--- config.mk ---
export PLATFORM = ihp-sg13g2
export DESIGN_NAME = fetch_unit_flat
export DESIGN_NICKNAME = d
export VERILOG_FILES = /design/src/rtl/fetch_pkg.sv /design/src/rtl/fetch_if.sv /design/src/rtl/fetch_fifo.sv /design/src/rtl/fetch_unit.sv /design/src/flat_wrapper.sv
export SDC_FILE = /design/constraint.sdc
export NUM_CORES = 1
export LEC_CHECK = 0
export BUFFER_PORTS_ARGS = -buffer_cell sg13g2_buf_2
export CAP_MARGIN = 40
export CORE_ASPECT_RATIO = 0.6
export CORE_MARGIN = 20
export CORE_UTILIZATION = 29
export DETAILED_ROUTE_END_ITERATION = 6
export SLEW_MARGIN = 30
export SYNTH_ARGS = -nofsm -noshare
export SYNTH_HDL_FRONTEND = slang
export SYNTH_SLANG_ARGS = --single-unit
--- constraint.sdc ---
create_clock -name clk -period 5 [get_ports clk]
set_input_delay 1.25 -clock clk [delete_from_list [all_inputs] [get_ports clk]]
set_output_delay 1.25 -clock clk [all_outputs]
set_load 0.05 [all_outputs]
--- src/rtl/fetch_pkg.sv ---
// fetch_pkg: shared constants for the instruction fetch stage
package fetch_pkg;
    localparam int XLEN = 32;
    localparam logic [31:0] RESET_PC = 32'h0000_0000;
    localparam int INSTR_BYTES = 4;
    localparam logic [31:0] NOP = 32'h0000_0013;
endpackage

--- src/rtl/fetch_if.sv ---
// fetch_if: instruction-memory, decode and redirect signals of the fetch stage
interface fetch_if import fetch_pkg::*; #(
    parameter int W = XLEN
) ();
    logic         imem_req;
    logic [W-1:0] imem_addr;
    logic         imem_gnt;
    logic         imem_rvalid;
    logic [W-1:0] imem_rdata;
    logic         instr_valid;
    logic [W-1:0] instr;
    logic [W-1:0] instr_pc;
    logic         instr_ready;
    logic         redirect;
    logic [W-1:0] redirect_pc;
    modport master (
        output imem_req, imem_addr, instr_valid, instr, instr_pc,
        input  imem_gnt, imem_rvalid, imem_rdata, instr_ready, redirect, redirect_pc
    );
    modport slave (
        input  imem_req, imem_addr, instr_valid, instr, instr_pc,
        output imem_gnt, imem_rvalid, imem_rdata, instr_ready, redirect, redirect_pc
    );
endinterface

--- src/rtl/fetch_fifo.sv ---
// fetch_fifo: instruction buffer; flush beats push, a pop during flush is harmless
module fetch_fifo import fetch_pkg::*; #(
    parameter int XLEN = fetch_pkg::XLEN,
    parameter int DEPTH = 2,
    localparam int AW = (DEPTH > 1) ? $clog2(DEPTH) : 1,
    localparam int CW = $clog2(DEPTH + 1)
) (
    input  logic            clk,
    input  logic            rst,
    input  logic            push_i,
    input  logic            pop_i,
    input  logic            flush_i,
    input  logic [XLEN-1:0] data_i,
    output logic [XLEN-1:0] data_o,
    output logic [CW-1:0]   count_o,
    output logic            empty_o
);
    logic [XLEN-1:0] mem_q [DEPTH];
    logic [AW-1:0]   rd_q, wr_q;
    logic [CW-1:0]   cnt_q;
    function automatic logic [AW-1:0] inc(input logic [AW-1:0] p);
        return (p == AW'(DEPTH - 1)) ? '0 : p + 1'b1;
    endfunction
    always_ff @(posedge clk or posedge rst) begin
        if (rst) begin
            rd_q  <= '0;
            wr_q  <= '0;
            cnt_q <= '0;
            for (int i = 0; i < DEPTH; i++) mem_q[i] <= '0;
        end else if (flush_i) begin
            rd_q  <= '0;
            wr_q  <= '0;
            cnt_q <= '0;
        end else begin
            if (push_i) begin
                mem_q[wr_q] <= data_i;
                wr_q        <= inc(wr_q);
            end
            if (pop_i) rd_q <= inc(rd_q);
            cnt_q <= cnt_q + CW'(push_i) - CW'(pop_i);
        end
    end
    assign data_o  = mem_q[rd_q];
    assign count_o = cnt_q;
    assign empty_o = (cnt_q == '0);
endmodule

--- src/rtl/fetch_unit.sv ---
// fetch_unit: program counter, in-flight tracking and credit-based request issue
module fetch_unit import fetch_pkg::*; #(
    parameter int XLEN = fetch_pkg::XLEN,
    parameter logic [XLEN-1:0] RESET_PC = XLEN'(fetch_pkg::RESET_PC),
    parameter int DEPTH = 2
) (
    input logic     clk,
    input logic     rst,
    fetch_if.master bus
);
    localparam int CW = $clog2(DEPTH + 1);
    logic [XLEN-1:0] pc_q, pc_d, head_pc_q, head_pc_d, target, head_word;
    logic [CW-1:0]   out_q, out_d, drop_q, drop_d, count;
    logic [CW:0]     occ;
    logic            pop, rsp, push, req, fire, empty;
    // out_q counts every granted word still in flight, including those marked for dropping
    assign target = bus.redirect_pc & ~XLEN'(3);
    assign pop    = ~empty & bus.instr_ready;
    assign rsp    = bus.imem_rvalid & (out_q != '0);
    assign occ    = {1'b0, out_q} + {1'b0, count} - (CW+1)'(pop);
    assign req    = ~rst & ~bus.redirect & (occ < (CW+1)'(DEPTH));
    assign fire   = req & bus.imem_gnt;
    assign push   = rsp & (drop_q == '0) & ~bus.redirect;
    always_comb begin
        pc_d      = bus.redirect ? target : fire ? pc_q + XLEN'(INSTR_BYTES) : pc_q;
        head_pc_d = bus.redirect ? target : pop ? head_pc_q + XLEN'(INSTR_BYTES) : head_pc_q;
        out_d     = out_q + CW'(fire) - CW'(rsp);
        drop_d    = bus.redirect ? out_q - CW'(rsp) : drop_q - CW'(rsp & (drop_q != '0));
    end
    always_ff @(posedge clk or posedge rst) begin
        if (rst) begin
            pc_q      <= RESET_PC;
            head_pc_q <= RESET_PC;
            out_q     <= '0;
            drop_q    <= '0;
        end else begin
            pc_q      <= pc_d;
            head_pc_q <= head_pc_d;
            out_q     <= out_d;
            drop_q    <= drop_d;
        end
    end
    fetch_fifo #(.XLEN(XLEN), .DEPTH(DEPTH)) u_fifo (
        .clk     (clk),
        .rst     (rst),
        .push_i  (push),
        .pop_i   (pop),
        .flush_i (bus.redirect),
        .data_i  (bus.imem_rdata),
        .data_o  (head_word),
        .count_o (count),
        .empty_o (empty)
    );
    assign bus.imem_req    = req;
    assign bus.imem_addr   = pc_q;
    assign bus.instr_valid = ~empty;
    assign bus.instr       = head_word;
    assign bus.instr_pc    = head_pc_q;
endmodule
--- src/flat_wrapper.sv ---
// flat-port wrapper written by rule: the top's interface ports become plain ports
module fetch_unit_flat import fetch_pkg::*;
#(
    parameter int XLEN = fetch_pkg::XLEN,
    parameter logic [XLEN-1:0] RESET_PC = XLEN'(fetch_pkg::RESET_PC),
    parameter int DEPTH = 2
)
  (clk, rst, bus_imem_req, bus_imem_addr, bus_instr_valid, bus_instr, bus_instr_pc, bus_imem_gnt, bus_imem_rvalid, bus_imem_rdata, bus_instr_ready, bus_redirect, bus_redirect_pc);
  fetch_if bus_i ();
  input logic clk;
  input logic rst;
  output wire logic [$bits(bus_i.imem_req)-1:0] bus_imem_req;
  output wire logic [$bits(bus_i.imem_addr)-1:0] bus_imem_addr;
  output wire logic [$bits(bus_i.instr_valid)-1:0] bus_instr_valid;
  output wire logic [$bits(bus_i.instr)-1:0] bus_instr;
  output wire logic [$bits(bus_i.instr_pc)-1:0] bus_instr_pc;
  input wire logic [$bits(bus_i.imem_gnt)-1:0] bus_imem_gnt;
  input wire logic [$bits(bus_i.imem_rvalid)-1:0] bus_imem_rvalid;
  input wire logic [$bits(bus_i.imem_rdata)-1:0] bus_imem_rdata;
  input wire logic [$bits(bus_i.instr_ready)-1:0] bus_instr_ready;
  input wire logic [$bits(bus_i.redirect)-1:0] bus_redirect;
  input wire logic [$bits(bus_i.redirect_pc)-1:0] bus_redirect_pc;
  assign bus_imem_req = bus_i.imem_req;
  assign bus_imem_addr = bus_i.imem_addr;
  assign bus_instr_valid = bus_i.instr_valid;
  assign bus_instr = bus_i.instr;
  assign bus_instr_pc = bus_i.instr_pc;
  assign bus_i.imem_gnt = bus_imem_gnt;
  assign bus_i.imem_rvalid = bus_imem_rvalid;
  assign bus_i.imem_rdata = bus_imem_rdata;
  assign bus_i.instr_ready = bus_instr_ready;
  assign bus_i.redirect = bus_redirect;
  assign bus_i.redirect_pc = bus_redirect_pc;
  fetch_unit #(.XLEN(XLEN), .RESET_PC(RESET_PC), .DEPTH(DEPTH)) u_core (.clk(clk), .rst(rst), .bus(bus_i));
endmodule
* After elaboration in Yosys (flattened, before gate mapping) *
Cells that the tools add are included.

word-level totals
  flip-flop bits (word level) = 136
  latch bits = 0
  memory bits (writable) = 0
  memory bits (read-only) = 0
  input port bits = 70
  memories kept = 0

cells by class
  $add $sub $neg = 12
  multiply operators = 0
  div/mod/pow operators = 0
  order comparisons = 4
  equal/unequal tests = 0
  shift operators = 0
  multiplexer cells = 18
  bitwise operators = 13
  reductions and logical operators = 9

operators with widths
  cell                                                                  number
  32-bit two-way mux                                                    8
  32-bit by 3-bit adder with 32-bit output, second input constant       2
  64-bit bitwise mux                                                    1
  32-bit demux with 1-bit select                                        1
  2-bit nonzero test                                                    5
  1-bit bitwise AND                                                     8
  1-bit two-way mux                                                     6
  2-bit by 1-bit subtractor with 2-bit output                           3
  2-bit by 1-bit adder with 2-bit output                                2
  2-bit >= comparator, second input constant                            2
  2-bit logical NOT                                                     2
  2-bit two-way mux                                                     2
  1-bit NOT with 2-bit output                                           2
  2-bit by 2-bit adder with 3-bit output                                1
  3-bit by 2-bit < comparator with 1-bit output, second input constant  1
  1-bit NOT                                                             3
  3-bit by 1-bit subtractor with 3-bit output                           1
  1-bit adder, second input constant                                    2
  2-bit by 1-bit < comparator with 1-bit output, second input constant  1
  2-bit AND reduction                                                   1
  2-bit subtractor                                                      1
  1-bit logical AND                                                     1

* Longest topological paths before layout *
Gate-level depths: netlist of the first run.

  depth in word-level cells = 9
  gate-level depth with buffers = 9
  gate-level depth less buffers = 5

* Hierarchy *
Synthesis of the first run repeated with hierarchy kept, for this count alone.

unflattened totals
  cells, all modules = 624
  area, all modules = 12279.4 µm²

modules (own cells, without submodules)
  module      times used  cells each  area each (µm²)  seq. area each (µm²)
  fetch_unit  1           431         6852.5           3135.3
  fetch_fifo  1           193         5426.8           3331.2

* Worst setup path before layout of the first run *
OpenSTA, ideal clock, no wires.

  path type = input port to output port
  start = input bus_redirect
  end = output bus_imem_req
  arrival = 1.732 ns
  path slack = 2.018 ns
  cell stages on the path = 3
  path buffers = 0
  cells stage by stage = or3_1 > a21oi_2 > and2_1

on the way
  word-level cells in the longest chain between the ends = 3

ends and longest elaborated chain
  element                          RTL line            RTL
  from (decl)                      flat_wrapper.sv:21  input wire logic [$bits(bus_i.redirect)-1:0] bus_redirect;
  1-bit NOT (no line)              n/a
  1-bit bitwise AND (2 in series)  fetch_unit.sv:21    assign req = ~rst & ~bus.redirect & (occ < (CW+1)'(DEPTH));
  to (decl)                        flat_wrapper.sv:12  output wire logic [$bits(bus_i.imem_req)-1:0] bus_imem_req;

Every way passes these cells.

* Final worst setup path of the first run *
  start = input bus_instr_ready
  end = output bus_imem_req

on the way
  word-level cells in the longest chain between the ends = 4

ends and longest elaborated chain
  element                                        RTL line            RTL
  from (decl)                                    flat_wrapper.sv:20  input wire logic [$bits(bus_i.instr_ready)-1:0] bus_instr_ready;
  1-bit bitwise AND                              fetch_unit.sv:18    assign pop = ~empty & bus.instr_ready;
  3-bit by 1-bit subtractor with 3-bit output    fetch_unit.sv:20    assign occ = {1'b0, out_q} + {1'b0, count} - (CW+1)'(pop);
  3-bit by 2-bit < comparator with 1-bit output  fetch_unit.sv:21
  1-bit bitwise AND                              fetch_unit.sv:21

Every way passes these cells.

==> results of run 1 <==
[cells by family after synthesis]
| kind of cell | count (synthesis) |
|---|---|
| flip-flops | 132 |
| multiplexers | 116 |
| other | 1 |
| XOR/XNOR | 35 |
| AO/OA/AOI/OAI | 78 |
| AND/OR/NAND/NOR | 234 |
| buffers and inverters | 75 |
[worst max-delay path: stages]
cell,delay (ns)
buf_2,0.09
nor2b_1,0.07
o21ai_1,0.25
and2_1,0.16
buf_2,0.15
[cell usage after synthesis (5+ instances only)]
cell type,count,area [sq um]
xnor2_1,16,232
nor2b_1,7,63.5
buf_2,11,99.8
nand3_1,39,354
nand4_1,34,370
a21oi_1,13,118
a22oi_1,6,65.1
inv_1,22,120
buf_4,8,116
xor2_1,19,276
nor3_1,11,99.8
and3_1,8,102
nand2b_1,10,90.7
or2_1,9,81.6
and4_1,5,72.6
dfrbpq_1,132,6470
mux2_1,116,2100
a21o_1,8,102
nor4_1,9,98.0
buf_1,30,218
o21ai_1,48,435
and2_1,10,90.7
nand2_1,45,327
nor2_1,30,218
[per-stage QoR]
stage          util, %  setup WS, ns  instances  hold WS, ns
6_report          36.5          1.78        900        0.313
2_1_floorplan        -          1.29        674        0.299
4_1_cts           36.5          1.77        900        0.317
3_5_place_dp      33.0          1.77        847        0.310
3_3_place_gp      33.0          1.80        847        0.308
5_1_grt           36.5          1.73        900        0.324
[worst paths after layout]
| check | startpoint | to | cells past startpoint |
|---|---|---|---|
| setup / recovery | bus_instr_ready | bus_imem_req | 5 |
| hold / removal | u_core.u_fifo.mem_q[12] | u_core.u_fifo.mem_q[12] | 1 |
| setup reg to reg | u_core.out_q[0] | u_core.u_fifo.mem_q[20] | 8 |
| hold reg to reg | u_core.u_fifo.mem_q[12] | u_core.u_fifo.mem_q[12] | 1 |
| max in group asynchronous | rst | u_core.bus.instr_pc[11] | 6 |
| min in group asynchronous | rst | u_core.drop_q[0] | 2 |
[state kept, by name, summed over array words and instances, names as in the netlist]
register,cells
u_core.u_fifo.wr_q,1
u_core.u_fifo.count_o,2
u_core.out_q,2
u_core.u_fifo.mem_q,64
u_core.drop_q,2
u_core.u_fifo.rd_q,1
u_core.bus.imem_addr,30
u_core.bus.instr_pc,30
[area by class of cell]
cell class              instances  area (sq um)  share of cell area [%]
tie cells                       4          29.0                   0.185
clock buffers                  49          1500                    9.60
clock inverters                 4          21.8                   0.139
repair buffers                226          1930                    12.3
multi-input cells             463          5590                    35.7
inverters                      22           120                   0.764
flip-flops and latches        132          6470                    41.3
[power groups by stage]
stage	clock network, mW	registers, mW	logic [mW]
floorplan	0	1.88	0.503
global route	1.41	1.83	0.835
finish	1.35	1.81	0.783
CTS	1.36	1.81	0.796
global placement	0	1.82	0.787
detailed placement	0	1.82	0.794
[metal layers]
metal / GRT usage (%) / vias up
Metal1: - / 2927
Metal5: 0 / -
Metal2: 13.4 / 2585
Metal4: 0 / 0
Metal3: 11.1 / 71
==> out/summary.log, run 1 <==
INFO  clocking       cts_post_setup_buffers_inserted=0
INFO  route          drt-wirelength-per-cell=32.4microns
INFO  power          report.power.total=3.94mW
INFO  hold_path      holdCritPathClass=reg2reg
INFO  logic_synthesis synth.ff_latch_count=132
INFO  route          drt-initial-drc-count=180
INFO  sta            finalSetupViolations=0
INFO  sta            fanout_violations=1
INFO  finish         most_common_library_cell_in_the_layout_ignoring_fill_and_taps=buf_2
INFO  power          internal_power=2.97mW
INFO  logic_synthesis combinational_family_with_the_most_area_after_synthesis=simple AND/OR/NAND/NOR gates
INFO  floorplan      num_tap_cells=0
INFO  critical_path  cp-start-kind=input pin
INFO  finish         antenna-diode-count=0
INFO  grt            grt.total_usage=6.07%
INFO  floorplan      top_level_ports=168
INFO  clocking       cts-htree-levels=5
INFO  sta            maxSlewHeadroom=80.1%
INFO  finish         area_growth=23.0%
INFO  route          metal4_wirelength=239microns
INFO  route          route.detailed.vias_per_inst=6.20
INFO  place          gp_routability_congestion=0.552
INFO  job            maxCapViolCount=0
INFO  floorplan      die_x=311microns
INFO  place          placement.io_buffers=161
INFO  sta            tightest_slew=0.500ns
INFO  logic_synthesis synth_compound_area_share=6.00%
INFO  sta            hold_viol_final=0
INFO  route          route.final.wire_length=29200microns
INFO  grt            wire_length_of_the_first_global_routing_pass=44100microns
INFO  route          remaining_drc_errors=0
INFO  sta            fmaxAchievable=310MHz
INFO  sta            fin_setup_tns=0ns
INFO  clocking       clk_pin_slew=0.02ns
INFO  finish         share_of_final_layout_standard_cells_stronger_than_drive_strength_1=24.4%
INFO  logic_synthesis ys.warnings.count=1
INFO  logic_synthesis yosys-mux-area-fraction=16.5%
INFO  finish         finalNetCount=968
INFO  critical_path  worst_setup_path_end_kind=output port
INFO  power          netSwitchingFraction=24.7%
INFO  power          switching_power=0.975mW
INFO  critical_path  reg2reg_slack=3.01ns
INFO  power          power-per-cell-area=252nW/um^2
INFO  clocking       clock_sink_count=132
INFO  route          drt-pass1-iter-count=4
INFO  finish         postLayoutCellArea=15700squm
INFO  critical_path  timing.setup.critical_path_class=in2out
INFO  route          wire_length_on_metal2=14600microns
INFO  route          drtAntennaViolNets=0
INFO  grt            via_count_of_the_first_global_routing_pass=6019
INFO  clocking       worst_skew_pair.late_latency=0.37ns
INFO  finish         layout.cells.most_common_list=buf_2 (161), dfrbpq_1 (132), mux2_1 (116)
INFO  floorplan      dieArea=62800squm
INFO  place          dpl-instance-area=14100squm
INFO  sta            rsz0062_at_grt=false
INFO  grt            grt_antenna_before_repair=0
INFO  clocking       cts.root.buffer_cell=buf_8
INFO  sta            clock_skew=0.00707ns
INFO  floorplan      rows=42
INFO  logic_synthesis synth_area=12700squm
INFO  power          comb_power_share=19.9%
INFO  sta            timing_max_transition_violations_final=0
INFO  logic_synthesis synthCells=671
INFO  power          sequentialPowerShare=45.9%
INFO  clocking       ctsLongestPathBuffers=3
INFO  status         failed_checks=max-fanout violations
INFO  logic_synthesis synth_xor_area_share=3.99%
INFO  critical_path  worstPathArrival=1.97ns
INFO  power          p_clk_share=34.2%
INFO  sta            min_period_over_period=64.5%
INFO  clocking       cts-buffers-inserted=49
INFO  floorplan      die_height=202microns
INFO  route          vias=5583
INFO  logic_synthesis postSynth.topFlopCell=dfrbpq_1
INFO  logic_synthesis yosys_cell_types=37
INFO  critical_path  crit_required=3.75ns
INFO  grt            pin_count_of_the_biggest_net_entering_global_routing=17
INFO  floorplan      starting_density=29.7%
INFO  status         outcome=finished with violations
INFO  route          detailroute.wirelength.metal3=14300microns
INFO  route          top_layer=Metal4
INFO  clocking       post_cts.resized_instances=0
INFO  logic_synthesis synth.avg_cell_area=19.0squm
INFO  clocking       cts_tree=built
INFO  logic_synthesis synth_simple_gate_area_share=17.4%
INFO  finish         nFillCells=2720
INFO  floorplan      fp.coreArea=42900squm
INFO  power          ir_drop_worst_case_vdd=3400uV
INFO  clocking       hold_buffer_count_at_cts=0
INFO  grt            globalRoute.totalOverflow=0
INFO  critical_path  cp_max_fo=6
INFO  logic_synthesis synth_seq_area_share=50.8%
INFO  power          power_leakage=1800nW
INFO  place          dpl.hpwl=23000microns
INFO  sta            timing.final.crit_period=3.22ns
(Power assumes the default switching activity.)
==> inputs of run 2 (changes only) <==
--- a/config.mk
+++ b/config.mk
@@ -5,6 +5,7 @@
 export SDC_FILE = /design/constraint.sdc
 export NUM_CORES = 1
 export LEC_CHECK = 0
+export ABC_AREA = 1
 export BUFFER_PORTS_ARGS = -buffer_cell sg13g2_buf_2
 export CAP_MARGIN = 40
 export CORE_ASPECT_RATIO = 0.6
==> constraint.sdc (replaced) <==
create_clock -name clk -period 2.8 [get_ports clk]
set_input_delay 0.7 -clock clk [delete_from_list [all_inputs] [get_ports clk]]
set_output_delay 0.7 -clock clk [all_outputs]
set_load 0.05 [all_outputs]
==> out/summary.log, run 2 <==
INFO  status         outcome=finished with violations
INFO  status         failed_checks=max-fanout violations
INFO  sta            fmaxAchievable=382MHz
INFO  sta            tightest_slew=0.505ns
INFO  floorplan      starting_density=29.6%
INFO  power          ir_drop_worst_case_vdd=5770uV
INFO  sta            maxSlewHeadroom=79.9%
INFO  floorplan      rows=41
INFO  sta            worst_hold_slack=0.300ns
INFO  finish         layout.cells.most_common_list=buf_2 (168), nand2_1 (139), dfrbpq_1 (131)
INFO  sta            hold_viol_final=0
INFO  logic_synthesis yosys_cell_types=30
INFO  logic_synthesis synthDominantAreaCellType=dfrbpq_1
INFO  place          dpl.hpwl=22500microns
INFO  clocking       cts-htree-levels=5
INFO  route          remaining_drc_errors=0
INFO  critical_path  cp_cell_sequence=nand2_2 > nor3_2 > nand4_1 > buf_2 > nor3_2 > nand4_1 > nor3_2 > nand4_1 > nor3_2 > nand3_1 > buf_4 > nor3_2 > nand3_1 > buf_4 > nor2_2 > nand3_1 > buf_1 > nand3_1 > nand2_1
INFO  route          drt-wirelength-per-cell=28.0microns
INFO  critical_path  path_buf_inv=4
INFO  power          power-per-cell-area=523nW/um^2
INFO  sta            fin_setup_tns=0ns
INFO  sta            fanout_violations=1
INFO  clocking       cts_tree=built
INFO  critical_path  crit_slowest_cell=dfrbpq_1
INFO  finish         max_flop_register=u_core.u_fifo.mem_q
INFO  finish         multiInputGateArea=4720squm
INFO  logic_synthesis yosys-top-cells-count=nand2_1 (139), dfrbpq_1 (132), o21ai_1 (119)
INFO  route          drt-pass1-iter-count=4
INFO  route          route.detailed.vias_per_inst=5.61
INFO  critical_path  cp-start-kind=register
INFO  finish         post-route-util=38.3%
INFO  sta            min_period_over_period=93.4%
INFO  finish         area_growth=29.7%
INFO  job            maxCapViolCount=0
INFO  place          gp_routability_congestion=0.552
INFO  grt            grt_antenna_before_repair=0
INFO  floorplan      die_height=198microns
INFO  grt            pin_count_of_the_biggest_net_entering_global_routing=17
INFO  clocking       ctsLongestPathBuffers=3
INFO  floorplan      die_x=303microns
INFO  floorplan      dieArea=59900squm
INFO  sta            timing.final.crit_period=2.62ns
INFO  logic_synthesis ys.warnings.count=1
INFO  critical_path  worstPathArrival=2.87ns
INFO  logic_synthesis synth_seq_area_share=53.8%
INFO  floorplan      top_level_ports=168
INFO  place          placement.io_buffers=161
INFO  critical_path  critPathMostFrequentCell=nor3_2
INFO  logic_synthesis yosys.area.top_type_share=53.8%
INFO  critical_path  cp_max_fo=5
INFO  grt            grt.total_usage=6.39%
INFO  clocking       hold_buffer_count_at_cts=0
INFO  route          drtAntennaViolNets=0
INFO  clocking       clock_sink_count=132
INFO  critical_path  critPathTopFamily=simple AND/OR/NAND/NOR gates
INFO  logic_synthesis synthCells=746
INFO  critical_path  max_stage_delay=0.22ns
INFO  finish         antenna-diode-count=0
INFO  sta            finalSetupViolations=0
INFO  logic_synthesis yosys-top-cells-area=dfrbpq_1 (54%), o21ai_1 (9.0%), nand2_1 (8.4%), mux2_1 (4.8%), inv_1 (4.1%)
INFO  critical_path  timing.setup.critical_path_class=reg2reg
INFO  hold_path      holdCritPathClass=reg2reg
INFO  clocking       cts.root.buffer_cell=buf_8
INFO  clocking       clk_pin_slew=0.02ns
INFO  clocking       cts-buffers-inserted=49
INFO  finish         finalNetCount=1099
INFO  finish         final-instance-count-excl-fill=1031
INFO  logic_synthesis synth.ff_latch_count=132
INFO  finish         most_common_library_cell_in_the_layout_ignoring_fill_and_taps=buf_2
INFO  route          vias=5788
INFO  grt            globalRoute.totalOverflow=0
INFO  power          power_leakage=1650nW
INFO  route          drt-initial-drc-count=190
INFO  critical_path  crit_required=3.05ns
INFO  finish         sequential_cell_area=6470squm
INFO  finish         largest_register_ff_count=64
INFO  grt            wire_length_of_the_first_global_routing_pass=44200microns
INFO  logic_synthesis yosys.cell_count.top_type=nand2_1
INFO  logic_synthesis postSynth.topFlopCell=dfrbpq_1
INFO  clocking       worst_skew_pair.late_latency=0.37ns
INFO  place          numPlacedInstances=960
INFO  logic_synthesis synth.avg_cell_area=16.1squm
INFO  place          dpl-instance-area=13900squm
INFO  finish         share_of_final_layout_standard_cells_stronger_than_drive_strength_1=24.3%
INFO  finish         nFillCells=2636
INFO  finish         postLayoutCellArea=15600squm
INFO  route          route.final.wire_length=28900microns
INFO  critical_path  worst_setup_path_end_kind=register
INFO  floorplan      num_tap_cells=0
INFO  logic_synthesis synth_area=12000squm
INFO  sta            clock_skew=0.00744ns
INFO  grt            via_count_of_the_first_global_routing_pass=6312
INFO  floorplan      fp.coreArea=40700squm
INFO  sta            timing_max_transition_violations_final=0
==> run 2: cell types whose count changed in the layout (fill, tap and decap cells not counted), moves of 10 or more <==
cell / change
a21oi_1: +28
a22oi_1: +18
buf_1: +26
inv_1: +67
mux2_1: -84
nand2_1: +94
nand3_1: -11
nand4_1: -27
nor2_1: -18
o21ai_1: +71
xnor2_1: +10
xor2_1: -16
==> run 2: layout make-up <==
| type | instances | area share [%] |
|---|---|---|
| flip-flops and latches | 132 | 41.5 |
| multi-input cells | 481 | 30.2 |
| repair buffers | 268 | 15.0 |
| clock buffers | 49 | 9.64 |
| inverters | 93 | 3.31 |
| tie cells | 4 | 0.186 |
| clock inverters | 4 | 0.140 |
==> run 2: final timing paths <==
path | from | to | slack [ns] | depth (start not counted)
max | u_core.bus.imem_addr[3] | u_core.bus.imem_addr[30] | 0.18 | 19
max in group asynchronous | rst | u_core.u_fifo.mem_q[15] | 1.44 | 6
min in group asynchronous | rst | u_core.bus.imem_addr[5] | 0.64 | 2
min reg2reg | u_core.u_fifo.mem_q[40] | u_core.u_fifo.mem_q[40] | 0.30 | 2
max reg2reg | u_core.bus.imem_addr[3] | u_core.bus.imem_addr[30] | 0.18 | 19
min | u_core.u_fifo.mem_q[40] | u_core.u_fifo.mem_q[40] | 0.30 | 2
==> run 2: cell families after synthesis <==
| kind of cell | synth area share [%] |
|---|---|
| compound gates | 14.3 |
| xor+xnor | 3.50 |
| buf+inv | 6.97 |
| flops | 53.8 |
| mux | 4.83 |
| other cells | 0.0603 |
| simple gates | 16.5 |
==> run 2: power by group <==
part | switching (mW) | internal [mW]
Sequential | 0.220 | 3.31
Combinational | 1.54 | 0.682
Clock | 0.711 | 1.70
Total | 2.47 | 5.68
==> run 2: layer usage <==
| metal | global-route usage, % | wire length [microns] | up-vias |
|---|---|---|---|
| Metal5 | 0 | 0 | - |
| Metal4 | 0 | 154 | 0 |
| Metal3 | 11.9 | 14400 | 34 |
| Metal2 | 13.8 | 14300 | 2624 |
| Metal1 | - | - | 3130 |
==> run 2: worst min-delay path, delay by kind of cell, from the launching register on <==
family / cells / cell delay, ns
flip-flops: 1 / 0.16
buffers and inverters: 1 / 0.04
AO/OA/AOI/OAI: 1 / 0.06
==> run 2: per-stage QoR <==
stage          power [mW]  worst slack [ns]
2_1_floorplan        5.06            0.0195
3_3_place_gp         5.76             0.113
3_5_place_dp         5.79            0.0469
4_1_cts              8.22            0.0478
5_1_grt              8.53           -0.0518
6_report             8.16             0.184
==> run 2: repair_timing <==
| action | in CTS | in global routing |
|---|---|---|
| resized for setup | 0 | 3 |
| endpoints found under the hold margin | 0 | 0 |
| endpoints found under the setup margin | 0 | 11 |
| setup buffers | 0 | 18 |
==> inputs of run 3 (changes only) <==
--- a/config.mk
+++ b/config.mk
@@ -8,10 +8,13 @@
 export ABC_AREA = 1
 export BUFFER_PORTS_ARGS = -buffer_cell sg13g2_buf_2
 export CAP_MARGIN = 40
+export CELL_PAD_IN_SITES_DETAIL_PLACEMENT = 1
+export CELL_PAD_IN_SITES_GLOBAL_PLACEMENT = 1
 export CORE_ASPECT_RATIO = 0.6
 export CORE_MARGIN = 20
 export CORE_UTILIZATION = 29
 export DETAILED_ROUTE_END_ITERATION = 6
+export PLACE_DENSITY_LB_ADDON = 0.1
 export SLEW_MARGIN = 30
 export SYNTH_ARGS = -nofsm -noshare
 export SYNTH_HDL_FRONTEND = slang
==> out/summary.log, run 3 (same netlist as run 2, synthesis figures left out) <==
INFO  status         outcome=finished with violations
INFO  status         failed_checks=max-fanout violations
INFO  floorplan      fp.coreArea=40700squm
INFO  floorplan      top_level_ports=168
INFO  grt            grt_most_used_layer=Metal2
INFO  route          vias=6078
INFO  place          placement.io_buffers=161
INFO  route          drt-pass1-iter-count=4
INFO  grt            via_count_of_the_first_global_routing_pass=6621
INFO  clocking       worst_skew_pair.late_latency=0.37ns
INFO  floorplan      num_tap_cells=0
INFO  floorplan      rows=41
INFO  finish         share_of_final_layout_standard_cells_stronger_than_drive_strength_1=24.0%
INFO  sta            finalSetupViolations=0
INFO  grt            grtUsagemetal4=0%
INFO  power          power_leakage=1570nW
INFO  finish         largest_register_ff_count=64
INFO  place          gp_routability_congestion=0.520
INFO  sta            timing.final.crit_period=2.63ns
INFO  grt            grt_use_metal2=17.4%
INFO  route          route.detailed.vias_per_inst=5.82
INFO  critical_path  cp_max_fo=3
INFO  sta            tightest_slew=0.529ns
INFO  power          ir_drop_worst_case_vdd=13100uV
INFO  route          drt-wirelength-per-cell=30.6microns
INFO  sta            min_period_over_period=93.9%
INFO  place          post-place-ws=-0.0517ns
INFO  clocking       clock_sink_count=132
INFO  grt            grt.total_usage=7.02%
INFO  clocking       ctsLongestPathBuffers=3
INFO  sta            rsz0062_at_grt=true
INFO  sta            worst_case_setup_margin_in_the_final_layout=0.170ns
INFO  hold_path      holdCritPathClass=reg2reg
INFO  route          remaining_drc_errors=0
INFO  critical_path  max_stage_delay=0.22ns
INFO  critical_path  worstPathArrival=2.88ns
INFO  floorplan      die_x=303microns
INFO  power          netSwitchingFraction=30.7%
INFO  critical_path  cp-start-kind=register
INFO  finish         layout.cells.most_common_list=buf_2 (164), nand2_1 (137), dfrbpq_1 (129)
INFO  place          dpl.hpwl=25000microns
INFO  finish         nFillCells=2905
INFO  route          route.final.wire_length=32000microns
INFO  clocking       cts-buffers-inserted=49
INFO  finish         area_growth=30.3%
INFO  place          dpl-instance-area=13900squm
INFO  floorplan      dieArea=59900squm
INFO  power          p_clk_share=29.5%
INFO  finish         final-instance-count-excl-fill=1045
INFO  power          internal_power=5.69mW
INFO  critical_path  timing.setup.critical_path_class=reg2reg
INFO  place          numPlacedInstances=961
INFO  sta            fanout_violations=1
INFO  job            maxCapViolCount=0
INFO  sta            clock_skew=0.00543ns
INFO  sta            fmaxAchievable=380MHz
INFO  route          drtAntennaViolNets=0
INFO  grt            wire_length_of_the_first_global_routing_pass=48700microns
INFO  grt            pin_count_of_the_biggest_net_entering_global_routing=17
INFO  sta            timing_max_transition_violations_final=0
INFO  route          drt-initial-drc-count=192
INFO  clocking       cts-htree-levels=5
INFO  grt            grt_antenna_before_repair=0
INFO  power          sequentialPowerShare=42.9%
INFO  sta            hold_viol_final=0
INFO  power          switching_power=2.53mW
INFO  sta            maxSlewHeadroom=78.9%
INFO  power          power-per-cell-area=524nW/um^2
INFO  clocking       cts.root.buffer_cell=buf_8
INFO  clocking       hold_buffer_count_at_cts=0
INFO  finish         postLayoutCellArea=15700squm
INFO  critical_path  cp_cell_sequence=nand2_2 > nor3_2 > nand4_1 > nor3_2 > nand4_1 > buf_2 > nor3_2 > nand4_1 > nor3_2 > nand3_1 > buf_4 > nor3_2 > nand3_1 > buf_4 > nor2_2 > nand3_1 > nand2_2 > nand2_2 > nand2_2 > nand2_2
INFO  critical_path  crit_slowest_cell=nand4_1
INFO  critical_path  worst_setup_path_end_kind=register
INFO  finish         most_common_library_cell_in_the_layout_ignoring_fill_and_taps=buf_2
INFO  grt            global_route.usage.metal3=11.3%
INFO  finish         finalNetCount=1113
INFO  floorplan      die_height=198microns
INFO  grt            globalRoute.totalOverflow=0
INFO  finish         antenna-diode-count=0
INFO  clocking       clk_pin_slew=0.03ns
INFO  power          comb_power_share=27.6%
INFO  floorplan      starting_density=29.6%
INFO  finish         max_flop_register=u_core.u_fifo.mem_q
INFO  critical_path  crit_required=3.05ns
INFO  clocking       cts_tree=built
==> run 3: routing by layer <==
layer,wire [microns],share of wire (%)
Metal2,17900,56
Metal3,14000,44
Metal4,112,0.35
Metal5,0,0
==> run 3: timing repair <==
action | in CTS | in global routing
endpoints found under the setup margin | 2 | 11
pin swaps | 1 | 25
gates resized for setup | 0 | 6
setup buffers | 2 | 29
==> run 3: final timing paths <==
| path | startpoint | end | slack, ns | depth (start not counted) |
|---|---|---|---|---|
| max in group asynchronous | rst | u_core.u_fifo.mem_q[38] | 1.44 | 5 |
| min in group asynchronous | rst | u_core.bus.instr_pc[27] | 0.81 | 3 |
| min | u_core.drop_q[1] | u_core.drop_q[1] | 0.30 | 2 |
| max reg2reg | u_core.bus.imem_addr[2] | u_core.bus.imem_addr[31] | 0.17 | 20 |
| min reg2reg | u_core.drop_q[1] | u_core.drop_q[1] | 0.30 | 2 |
| max | u_core.bus.imem_addr[2] | u_core.bus.imem_addr[31] | 0.17 | 20 |
==> run 3: power groups by stage <==
stage / Sequential, mW / Clock, mW / Combinational [mW]
3_5_place_dp: 3.55 / 0 / 2.29
3_3_place_gp: 3.53 / 0 / 2.25
2_1_floorplan: 3.78 / 0 / 1.29
6_report: 3.52 / 2.42 / 2.27
4_1_cts: 3.53 / 2.46 / 2.30
5_1_grt: 3.58 / 2.55 / 2.47
==> run 3: metrics by stage <==
step | util, % | TNS (ns) | total power, mW | hold slack [ns]
4_1_cts | 37.9 | 0 | 8.29 | 0.303
6_report | 38.5 | 0 | 8.22 | 0.302
2_1_floorplan | - | 0 | 5.06 | 0.276
3_5_place_dp | 34.1 | -0.0563 | 5.84 | 0.295
3_3_place_gp | 34.1 | 0 | 5.78 | 0.288
5_1_grt | 38.5 | -0.261 | 8.60 | 0.323
==> run 3: critical path: cells and delay by family (launching register included) <==
family        cells  cell delay [ns]
flops             1             0.19
buf+inv           3             0.33
simple gates     17             2.00
==> run 3: cell type report <==
cell class | count | area [sq um] | area share (%)
clock buffers | 49 | 1500 | 9.60
clock inverters | 4 | 21.8 | 0.139
inverters | 93 | 519 | 3.31
multi-input cells | 481 | 4720 | 30.1
flip-flops and latches | 132 | 6470 | 41.3
tie cells | 4 | 29.0 | 0.185
repair buffers | 282 | 2400 | 15.3
